==> src/rtl/x_ser_32_bit_pkg.sv <==
// x_ser_32_bit_pkg
// Shared types and constants for the x_ser_32_bit framed serial transmitter.
// The optional parity bit is controlled by the macro X_SER_32_BIT_PARITY_EN.

package x_ser_32_bit_pkg;

    // Frame sequencer states. PARITY is only reachable when the parity bit is built in.
    typedef enum logic [1:0] {
        IDLE   = 2'd0,
        START  = 2'd1,
        DATA   = 2'd2,
        PARITY = 2'd3
    } x_ser_state_t;

    // Default data word width carried by one frame.
    localparam int DEFAULT_WIDTH = 32;

    // Width of a counter that has to index every data bit of a WIDTH-bit word.
    function automatic int cnt_width(input int width);
        return (width <= 2) ? 1 : $clog2(width);
    endfunction

    // Bit counter width for the default word width.
    localparam int DEFAULT_CNT_W = cnt_width(DEFAULT_WIDTH);

endpackage

==> src/rtl/x_ser_32_bit.sv <==
// x_ser_32_bit
// Parallel-in, serial-out framed transmitter. A word accepted on a valid/ready
// handshake leaves as a start bit followed by the data MSB first, one bit per
// clock, so that bit WIDTH-1 ends up deepest in the downstream shift register.
// Define X_SER_32_BIT_PARITY_EN to append an even parity bit to every frame.

module x_ser_32_bit
    import x_ser_32_bit_pkg::*;
#(
    parameter int WIDTH = DEFAULT_WIDTH
) (
    input  logic             i_clk,
    input  logic             i_rst,
    input  logic             i_valid,
    input  logic [WIDTH-1:0] i_data,
    output logic             o_ready,
    output logic             o_out,
    output logic             o_busy
);

    localparam int                CNT_W    = cnt_width(WIDTH);
    localparam logic [CNT_W-1:0]  LAST_CNT = CNT_W'(WIDTH - 1);

    x_ser_state_t     state_q;
    x_ser_state_t     state_d;
    logic [WIDTH-1:0] shift_q;
    logic [WIDTH-1:0] shift_d;
    logic [CNT_W-1:0] cnt_q;
    logic [CNT_W-1:0] cnt_d;
    logic             out_q;
    logic             out_d;
    logic             last_data;
    logic             transfer;
`ifdef X_SER_32_BIT_PARITY_EN
    logic             parity_q;
    logic             parity_d;
`endif

    // The final data bit is on the line while the counter sits at WIDTH-1.
    assign last_data = (state_q == DATA) && (cnt_q == LAST_CNT);

    // Ready in IDLE and in the last cycle of a frame so words can go back to back.
`ifdef X_SER_32_BIT_PARITY_EN
    assign o_ready = (state_q == IDLE) || (state_q == PARITY);
`else
    assign o_ready = (state_q == IDLE) || last_data;
`endif

    assign transfer = i_valid && o_ready;
    assign o_busy   = (state_q != IDLE);
    assign o_out    = out_q;

    // Next-state logic. o_out is registered, so out_d is the bit for the next
    // cycle; the shift register therefore runs one bit ahead of the line.
    always_comb begin
        state_d = state_q;
        shift_d = shift_q;
        cnt_d   = cnt_q;
        out_d   = 1'b0;
`ifdef X_SER_32_BIT_PARITY_EN
        parity_d = parity_q;
`endif

        case (state_q)
            IDLE: begin
                state_d = IDLE;
            end

            START: begin
                state_d = DATA;
                cnt_d   = '0;
                out_d   = shift_q[WIDTH-1];
                shift_d = {shift_q[WIDTH-2:0], 1'b0};
            end

            DATA: begin
                if (cnt_q == LAST_CNT) begin
`ifdef X_SER_32_BIT_PARITY_EN
                    state_d = PARITY;
                    out_d   = parity_q;
`else
                    state_d = IDLE;
`endif
                end else begin
                    cnt_d   = cnt_q + CNT_W'(1);
                    out_d   = shift_q[WIDTH-1];
                    shift_d = {shift_q[WIDTH-2:0], 1'b0};
                end
            end

`ifdef X_SER_32_BIT_PARITY_EN
            PARITY: begin
                state_d = IDLE;
            end
`endif

            default: begin
                state_d = IDLE;
            end
        endcase

        // A handshake only happens in a ready cycle, so it overrides the idle return.
        if (transfer) begin
            state_d = START;
            shift_d = i_data;
            out_d   = 1'b1;
`ifdef X_SER_32_BIT_PARITY_EN
            parity_d = ^i_data;
`endif
        end
    end

    // State, data path and line register; reset abandons any frame in flight.
    always_ff @(posedge i_clk or posedge i_rst) begin
        if (i_rst) begin
            state_q <= IDLE;
            shift_q <= '0;
            cnt_q   <= '0;
            out_q   <= 1'b0;
        end else begin
            state_q <= state_d;
            shift_q <= shift_d;
            cnt_q   <= cnt_d;
            out_q   <= out_d;
        end
    end

`ifdef X_SER_32_BIT_PARITY_EN
    // Parity of the captured word, held until the parity cycle.
    always_ff @(posedge i_clk or posedge i_rst) begin
        if (i_rst) begin
            parity_q <= 1'b0;
        end else begin
            parity_q <= parity_d;
        end
    end
`endif

endmodule
==> config.mk <==
export PLATFORM = asap7
export DESIGN_NAME = x_ser_32_bit
export DESIGN_NICKNAME = d
export VERILOG_FILES = /design/src/rtl/x_ser_32_bit_pkg.sv /design/src/rtl/x_ser_32_bit.sv
export SDC_FILE = /design/constraint.sdc
export NUM_CORES = 1
export LEC_CHECK = 0
export BUFFER_PORTS_ARGS = -buffer_cell BUFx2_ASAP7_75t_R
export CAP_MARGIN = 20
export CORE_UTILIZATION = 30
export CORNER = WC
export DETAILED_ROUTE_END_ITERATION = 10
export GPL_TIMING_DRIVEN = 1
export PLACE_DENSITY = 0.58
export SKIP_CTS_REPAIR_TIMING = 1
export SLEW_MARGIN = 20
export SYNTH_ARGS = -nofsm -noshare
export SYNTH_HDL_FRONTEND = slang
export SYNTH_SLANG_ARGS = --single-unit
==> constraint.sdc <==
# times in ps, capacitances in fF
create_clock -name i_clk -period 530 [get_ports i_clk]
set_input_delay 0 -clock i_clk [delete_from_list [all_inputs] [get_ports i_clk]]
set_output_delay 0 -clock i_clk [all_outputs]
set_load 1 [all_outputs]
Word level (Yosys, flattened, before mapping)
Cells that the tools add are included.
- $add $sub $neg: 1
- equality and inequality tests: 6
- multiplexer cells: 11
- reductions and logical operators: 9
- operators by type and width (kind ; number):
    32-bit two-way mux ; 2
    32-bit case mux with 2 select lines ; 1
    5-bit case mux with 2 select lines ; 1
    5-bit by 1-bit adder with 5-bit output, second input constant ; 1
    5-bit equality test, second input constant ; 1
    5-bit two-way mux ; 1
    2-bit two-way mux ; 2
    2-bit case mux with 2 select lines ; 1
    2-bit AND reduction ; 2
    2-bit nonzero test ; 2
    3-bit by 2-bit inequality test with 1-bit output, second input constant ; 1
    3-bit inequality test, second input constant ; 1
    3-bit nonzero test ; 1
    2-bit by 1-bit equality test with 1-bit output, second input constant ; 1
    2-bit equality test, second input constant ; 1
    1-bit logical AND ; 2
    2-bit logical NOT ; 1
    1-bit two-way mux ; 2
    2-bit inequality test, second input constant ; 1
    1-bit case mux with 2 select lines ; 1
    1-bit logical OR ; 1
- register bits: 40
- input bits: 35
- logic and storage cells: 31

Logic depth before layout (Yosys ltp)
Gate-level depths: netlist of the first run.
- depth in word-level cells: 6
- gate-level depth with buffers: 8
- mapped depth without buffers: 5

Worst setup path before layout of the first run
No wires, ideal clock.
- kind: register to register
- from: reg cnt_q[2]
- to: reg shift_q[25]
- arrival: 422.5 ps
- required time: 496.7 ps
- setup slack: 74.2 ps
- stages on the path, launching flop included: 8
- path buffers: 2
- period minus slack after synthesis: 455.8 ps
- path through: DFFASRHQNx1 OR5x1 OAI21x1 INVx2 BUFx4f AOI21x1 AO32x1 BUFx2
- longest elaborated chain between the ends: 6
- elaborated cells between the ends (all ways): 8
- those cells by class: 2 x eq/ne; 1 x mux; 5 x reduce/logical
- ends and longest elaborated chain (item ; line ; RTL):
    start: declaration ; x_ser_32_bit.sv:28 ; logic [CNT_W-1:0] cnt_q;
    start signal: assignment ; x_ser_32_bit.sv:123 ; cnt_q <= cnt_d;
    5-bit equality test * ; x_ser_32_bit.sv:40, x_ser_32_bit.sv:77 ;
    1-bit logical AND ; x_ser_32_bit.sv:40 ; assign last_data = (state_q == DATA) && (cnt_q == LAST_CNT);
    1-bit logical OR ; x_ser_32_bit.sv:46 ; assign o_ready = (state_q == IDLE) || last_data;
    1-bit logical AND ; x_ser_32_bit.sv:49 ; assign transfer = i_valid && o_ready;
    3-bit inequality test (no source line) or 3-bit nonzero test (tied branches) ; -- ;
    2-bit AND reduction (no source line) ; -- ;
    end signal: assignment ; x_ser_32_bit.sv:122 ; shift_q <= shift_d;
    end: declaration ; x_ser_32_bit.sv:26 ; logic [WIDTH-1:0] shift_q;
Every way passes the cells marked *; elsewhere a longest branch is shown, timed or not.
A chain may end at the register's enable or synchronous reset.

Worst setup path in the final report of the first run
- from: reg cnt_q[2]
- to: reg shift_q[17]
Same word-level chain as after synthesis.

==> run summary, run 1 <==
H-tree lvl count - 2
CTS Buf Count - 5
Final min period - 495.3 ps
Final Cycle Share - 93.45%
Critical Path End Type - flip-flop
largest net degree at the start of global routing - 36
drt wl/cell - 1.495 um
Final Cell Area - 44.10 sq um
Critical Path RT - 610 ps
Slew HR - 41.67%
final std cells w/o fill - 438
Die Ht - 12.45 um
WL final - 655 um
first-pass GRT wire length - 996 um
Max FO, Critical Path - 31
Sink Count - 40
gr usage total - 5.029%
commonest non-fill, non-tap cell in the layout - BUFx2
Worst-path clk slew - 58 ps
detailed router's first-iteration violation count - 53
Pwr Density - 10,720 nW/um^2
Diodes inserted - 0
Seq/Total Area, Yosys - 46.30%
final core occ - 41.46%
CP startpoint kind - flip-flop
clk buf depth - 2
Critical-path top delay cell - DFFASRHQNx1
die area - 154.9 sq um
status - complete, no violations
post-synth cell types - 24
Hold/Removal Path Class - in -> async
vias per cell - 5.797
Port Buf Inserts - 37
layout cell share with drive strength beyond 1 - 44.20%
Hold Slack - 1.346 ps
Initial Util - 30.78%
Final Setup Violations - 0
Core Box Area - 106.4 sq um
worst skew pair latency - 81 ps
post-route ant nets - 0
HPWL Detailed - 409.7 um
Hold Fails Final Rpt - 0
number of fill cells - 549
total negative setup slack - 0 ps
Final Max Slew Viols - 0
cell row count - 38
Synth Warn # - 1
RR Startpoint - cnt_q[2]
synthesized area - 32.75 sq um
critical path's largest stage delay - 130 ps
worst r2r dst - shift_q[17]
CTS tree - built
crit path kind - reg -> reg
dominant cells by area after synthesis - DFFASRHQNx1 46%, AOI21x1 12%, AO32x1 11%
clock root buffer - BUFx2
max-cap violation count - 0
grt ovf - 0
# DRC - 0
final net count - 396
total power - 472.8 uW
post-synth top area cell - DFFASRHQNx1
ys flop type - DFFASRHQNx1
post-synthesis instance total - 222
worst-path cell chain - OR5x1 -> OAI21x1 -> BUFx3 -> NAND2x1 -> AO32x1 -> BUFx2
post-synthesis register bit count - 40
Worst R2R Setup Slack - 35 ps
Placer Congestion - 0.5109
Post-DP Area - 36.17 sq um
pre-CTS setup slack - 76.94 ps
f_max - 2.019 GHz
Worst-Margin Slew - 186.7 ps
worst-case reg-to-reg path depth - 6
area delta synth->final - 34.68%
Yosys top cell area share - 46.30%
Final WS setup - 34.72 ps
Leakage - 360.3 nW
die extent in x - 12.45 um
Critical Path AT - 575 ps
commonest cells after routing, fill and taps aside - 144 x BUFx2, 40 x DFFASRHQNx1, 40 x TIEHIx1
asr flop ratio synth - 100.0%
vias in the first global route - 2,098
First-pass DRT Iterations - 6
# IOs - 38
vias - 2,539
VDD IR-drop max - 3089 uV
placed cell count - 332
Layout Skew - 8.486 ps
RSZ-0062 raised after global routing - false
syn_area_per_cell - 0.1475 sq um
[synth_stat cells, types with 2 or more instances]
cell type    count
BUFx2           44
DFFASRHQNx1     40
NAND2x1         36
AOI21x1         33
AO32x1          31
INVx1            7
BUFx4f           5
AO21x1           4
OAI21x1          3
OR5x1            3
OA211x2          2
XNOR2x2          2
[cell type report]
type	instances	area (sq um)	share of cell area, %
Tap cell	76	2.216	5.025
Sequential cell	40	15.16	34.38
Multi-Input combinational cell	122	13.15	29.82
Clock buffer	7	0.7144	1.620
Timing Repair Buffer	144	10.66	24.17
Clock inverter	1	0.07290	0.1653
Inverter	8	0.3791	0.8595
Tie cell	40	1.750	3.967
[state kept, by name (all words and copies together) (netlist names)]
signal and flops:
cnt_q 5, o_out 1, shift_q 32, state_q 2
[worst max path at each step]
| stage | startpoint | to | slack [ps] | depth (start not counted) |
|---|---|---|---|---|
| final | cnt_q[2] | shift_q[17] | 35 | 6 |
| after global routing | cnt_q[2] | shift_q[24] | 27 | 6 |
| after CTS | cnt_q[2] | o_ready | 60 | 4 |
| after detailed placement | cnt_q[2] | shift_q[26] | 77 | 5 |
| after global placement | cnt_q[2] | shift_q[26] | 81 | 5 |
| after floorplan | cnt_q[2] | shift_q[25] | 74 | 7 |
[worst max-delay path: cells and delay by family (launching register included)]
kind | cells | cell delay [ps]
AOI/OAI and AO/OA | 2 | 85
and+or+nand+nor | 2 | 131
DFF | 1 | 130
buffers and inverters | 2 | 132
[cells by family (layout without fill, tap and decap cells)]
| group | Yosys count | after routing | synth area share [%] |
|---|---|---|---|
| other | 1 | 40 | 0.1336 |
| AND/OR/NAND/NOR | 44 | 44 | 12.33 |
| flip-flops | 40 | 40 | 46.30 |
| buffers and inverters | 59 | 160 | 13.40 |
| XOR/XNOR | 3 | 3 | 1.469 |
| AO/OA/AOI/OAI | 75 | 75 | 26.36 |
[layer usage]
metal,vias up,global-route usage [%],routed length [um]
M7,-,0,0
M6,0,0,0
M5,0,1.824,20
M4,25,1.579,52
M3,109,9.489,333
M2,1407,11.86,248
M1,998,-,-
[where the power goes]
group	total, mW	leakage, nW	internal [mW]	switching [mW]
sequential	0.160	98.1	0.128	0.0322
clock	0.0411	12.4	0.0181	0.0229
combinational	0.271	250	0.144	0.127
Power figures use the tool's default switching activity.
==> inputs of run 2 (changes only) <==
==> constraint.sdc (replaced) <==
# times in ps, capacitances in fF
create_clock -name i_clk -period 520 [get_ports i_clk]
set_input_delay 0 -clock i_clk [delete_from_list [all_inputs] [get_ports i_clk]]
set_output_delay 0 -clock i_clk [all_outputs]
set_load 1 [all_outputs]
==> run 2 against run 1 <==
Against the previous run:
- sequential power is essentially flat
- final area is essentially flat
- largest power group unchanged
- register-to-register slack is essentially flat
- clock power shrank 8.5%
==> run summary, run 2 (same netlist as run 1, synthesis figures left out) <==
status - complete, no violations
gr usage total - 5.135% (+0.11 points)
Worst-Margin Slew - 188.0 ps (+1.321 ps)
Leakage - 360.3 nW (about the same)
die extent in x - 12.45 um (unchanged)
commonest non-fill, non-tap cell in the layout - BUFx2
Sink Count - 40 (unchanged)
final std cells w/o fill - 440 (+0.46%)
Die Ht - 12.45 um (unchanged)
first-pass GRT wire length - 1004 um (+0.80%)
# DRC - 0 (unchanged)
largest registers - shift_q: 32 flops, cnt_q: 5 flops, state_q: 2 flops
die area - 154.9 sq um (unchanged)
Placer Congestion - 0.4994 (-2.3%)
Pwr Density - 10,800 nW/um^2 (+0.79%)
area delta synth->final - 34.82% (about the same)
clk buf depth - 2 (unchanged)
CTS Buf Count - 5 (unchanged)
Slew HR - 41.26% (-0.41 points)
Diodes inserted - 0 (unchanged)
Hold Fails Final Rpt - 0 (unchanged)
Port Buf Inserts - 37 (unchanged)
clock root buffer - BUFx2
Critical Path End Type - flip-flop
f_max - 2.054 GHz (+1.7%)
detailed router's first-iteration violation count - 45 (-15%)
max FFs per register - 32 (unchanged)
total negative setup slack - 0 ps (unchanged)
vias per cell - 5.839 (+0.72%)
final net count - 399 (+0.76%)
largest net degree at the start of global routing - 36 (unchanged)
CTS tree - built
layout cell share with drive strength beyond 1 - 44.51% (+0.31 points)
Initial Util - 30.78% (unchanged)
HPWL Detailed - 404.2 um (-1.3%)
VDD IR-drop max - 3077 uV (-0.41%)
Layout Skew - 7.777 ps (-0.7085 ps)
Final min period - 486.8 ps (-8.509 ps)
vias - 2,569 (+1.2%)
vias in the first global route - 2,049 (-2.3%)
cell row count - 38 (unchanged)
WL final - 648 um (-1.1%)
number of fill cells - 591 (+7.7%)
Max FO, Critical Path - 31 (unchanged)
max-cap violation count - 0 (unchanged)
placed cell count - 334 (+0.60%)
Final Cycle Share - 93.61% (+0.16 points)
Final Max Slew Viols - 0 (unchanged)
commonest cells after routing, fill and taps aside - 148 x BUFx2, 40 x DFFASRHQNx1, 40 x TIEHIx1
First-pass DRT Iterations - 3 (-3)
post-route ant nets - 0 (unchanged)
Worst-path clk slew - 56 ps (-2 ps)
H-tree lvl count - 2 (unchanged)
RSZ-0062 raised after global routing - false
# IOs - 38 (unchanged)
most flop-heavy register - shift_q
Core Box Area - 106.4 sq um (unchanged)
Critical Path AT - 566 ps (-9 ps)
Hold/Removal Path Class - in -> async
drt wl/cell - 1.473 um (-1.5%)
Final Setup Violations - 0 (unchanged)
Critical Path RT - 600 ps (-10 ps)
crit path kind - reg -> reg
CP startpoint kind - flip-flop
worst skew pair latency - 79 ps (-2 ps)
grt ovf - 0 (unchanged)
-- run 2: cell count changes in the layout (fill, tap and decap cells not counted) --
| cell | change |
|---|---|
| BUFx10 | +1 |
| BUFx5 | -1 |
| BUFx2 | +4 |
| BUFx3 | +1 |
| BUFx8 | -2 |
| INVx3 | -1 |
-- run 2: path summary, 6_finish.rpt --
| kind | depth (start not counted) | start | end | slack, ps |
|---|---|---|---|---|
| min in group i_clk | 5 | i_data[12] | shift_q[12] | 22 |
| max in group asynchronous | 5 | i_rst | cnt_q[1] | 365 |
| setup / recovery | 6 | cnt_q[3] | shift_q[17] | 33 |
| hold reg to reg | 2 | shift_q[31] | o_out | 109 |
| setup reg to reg | 6 | cnt_q[3] | shift_q[17] | 33 |
| hold / removal | 4 | i_rst | shift_q[11] | 5 |
-- run 2: final cells by class --
class / instances / area [sq um] / share of cell area, %
inverter: 8 / 0.3791 / 0.8587
clock buffer: 7 / 0.6415 / 1.453
multi-input combinational: 122 / 13.15 / 29.79
sequential: 40 / 15.16 / 34.35
tap: 76 / 2.216 / 5.020
timing repair buffer: 147 / 10.85 / 24.57
tie: 40 / 1.750 / 3.963
-- run 2: per-layer routing --
layer,part of all wire [%],vias to the layer above,wire (um),track usage [%]
M4,8.6,28,56,1.921
M7,0,-,0,0
M5,2.8,0,18,1.742
M2,38,1419,245,11.67
M3,50,119,327,9.912
M1,-,1003,-,-
M6,0,0,0,0
-- run 2: critical path, stage by stage, from the launching register on --
cell and delay (ps):
DFFASRHQNx1 125, OR5x1 103, OAI21x1 34, BUFx3 102, NAND2x1 28, AO32x1 52, BUFx2 30
-- run 2: metrics by stage --
step / worst slack, ps / power (mW) / hold slack [ps] / instance area (sq um) / util (%)
6_report: 33.23 / 0.4770 / 5.159 / 44.15 / 41.50
5_1_grt: 18.60 / 0.4987 / 2.945 / 44.15 / 41.50
4_1_cts: 56.03 / 0.4159 / -59.07 / 36.93 / 34.72
3_5_place_dp: 69.79 / 0.3796 / 38.04 / 36.29 / 34.11
3_3_place_gp: 75.53 / 0.3782 / 38.24 / 36.29 / 34.11
2_1_floorplan: 64.24 / 0.4099 / 10.60 / 34.45 / -
-- run 2: power breakdown --
part	internal [mW]	switching [mW]
Clock	0.0155	0.0221
Combinational	0.146	0.131
Sequential	0.130	0.0317
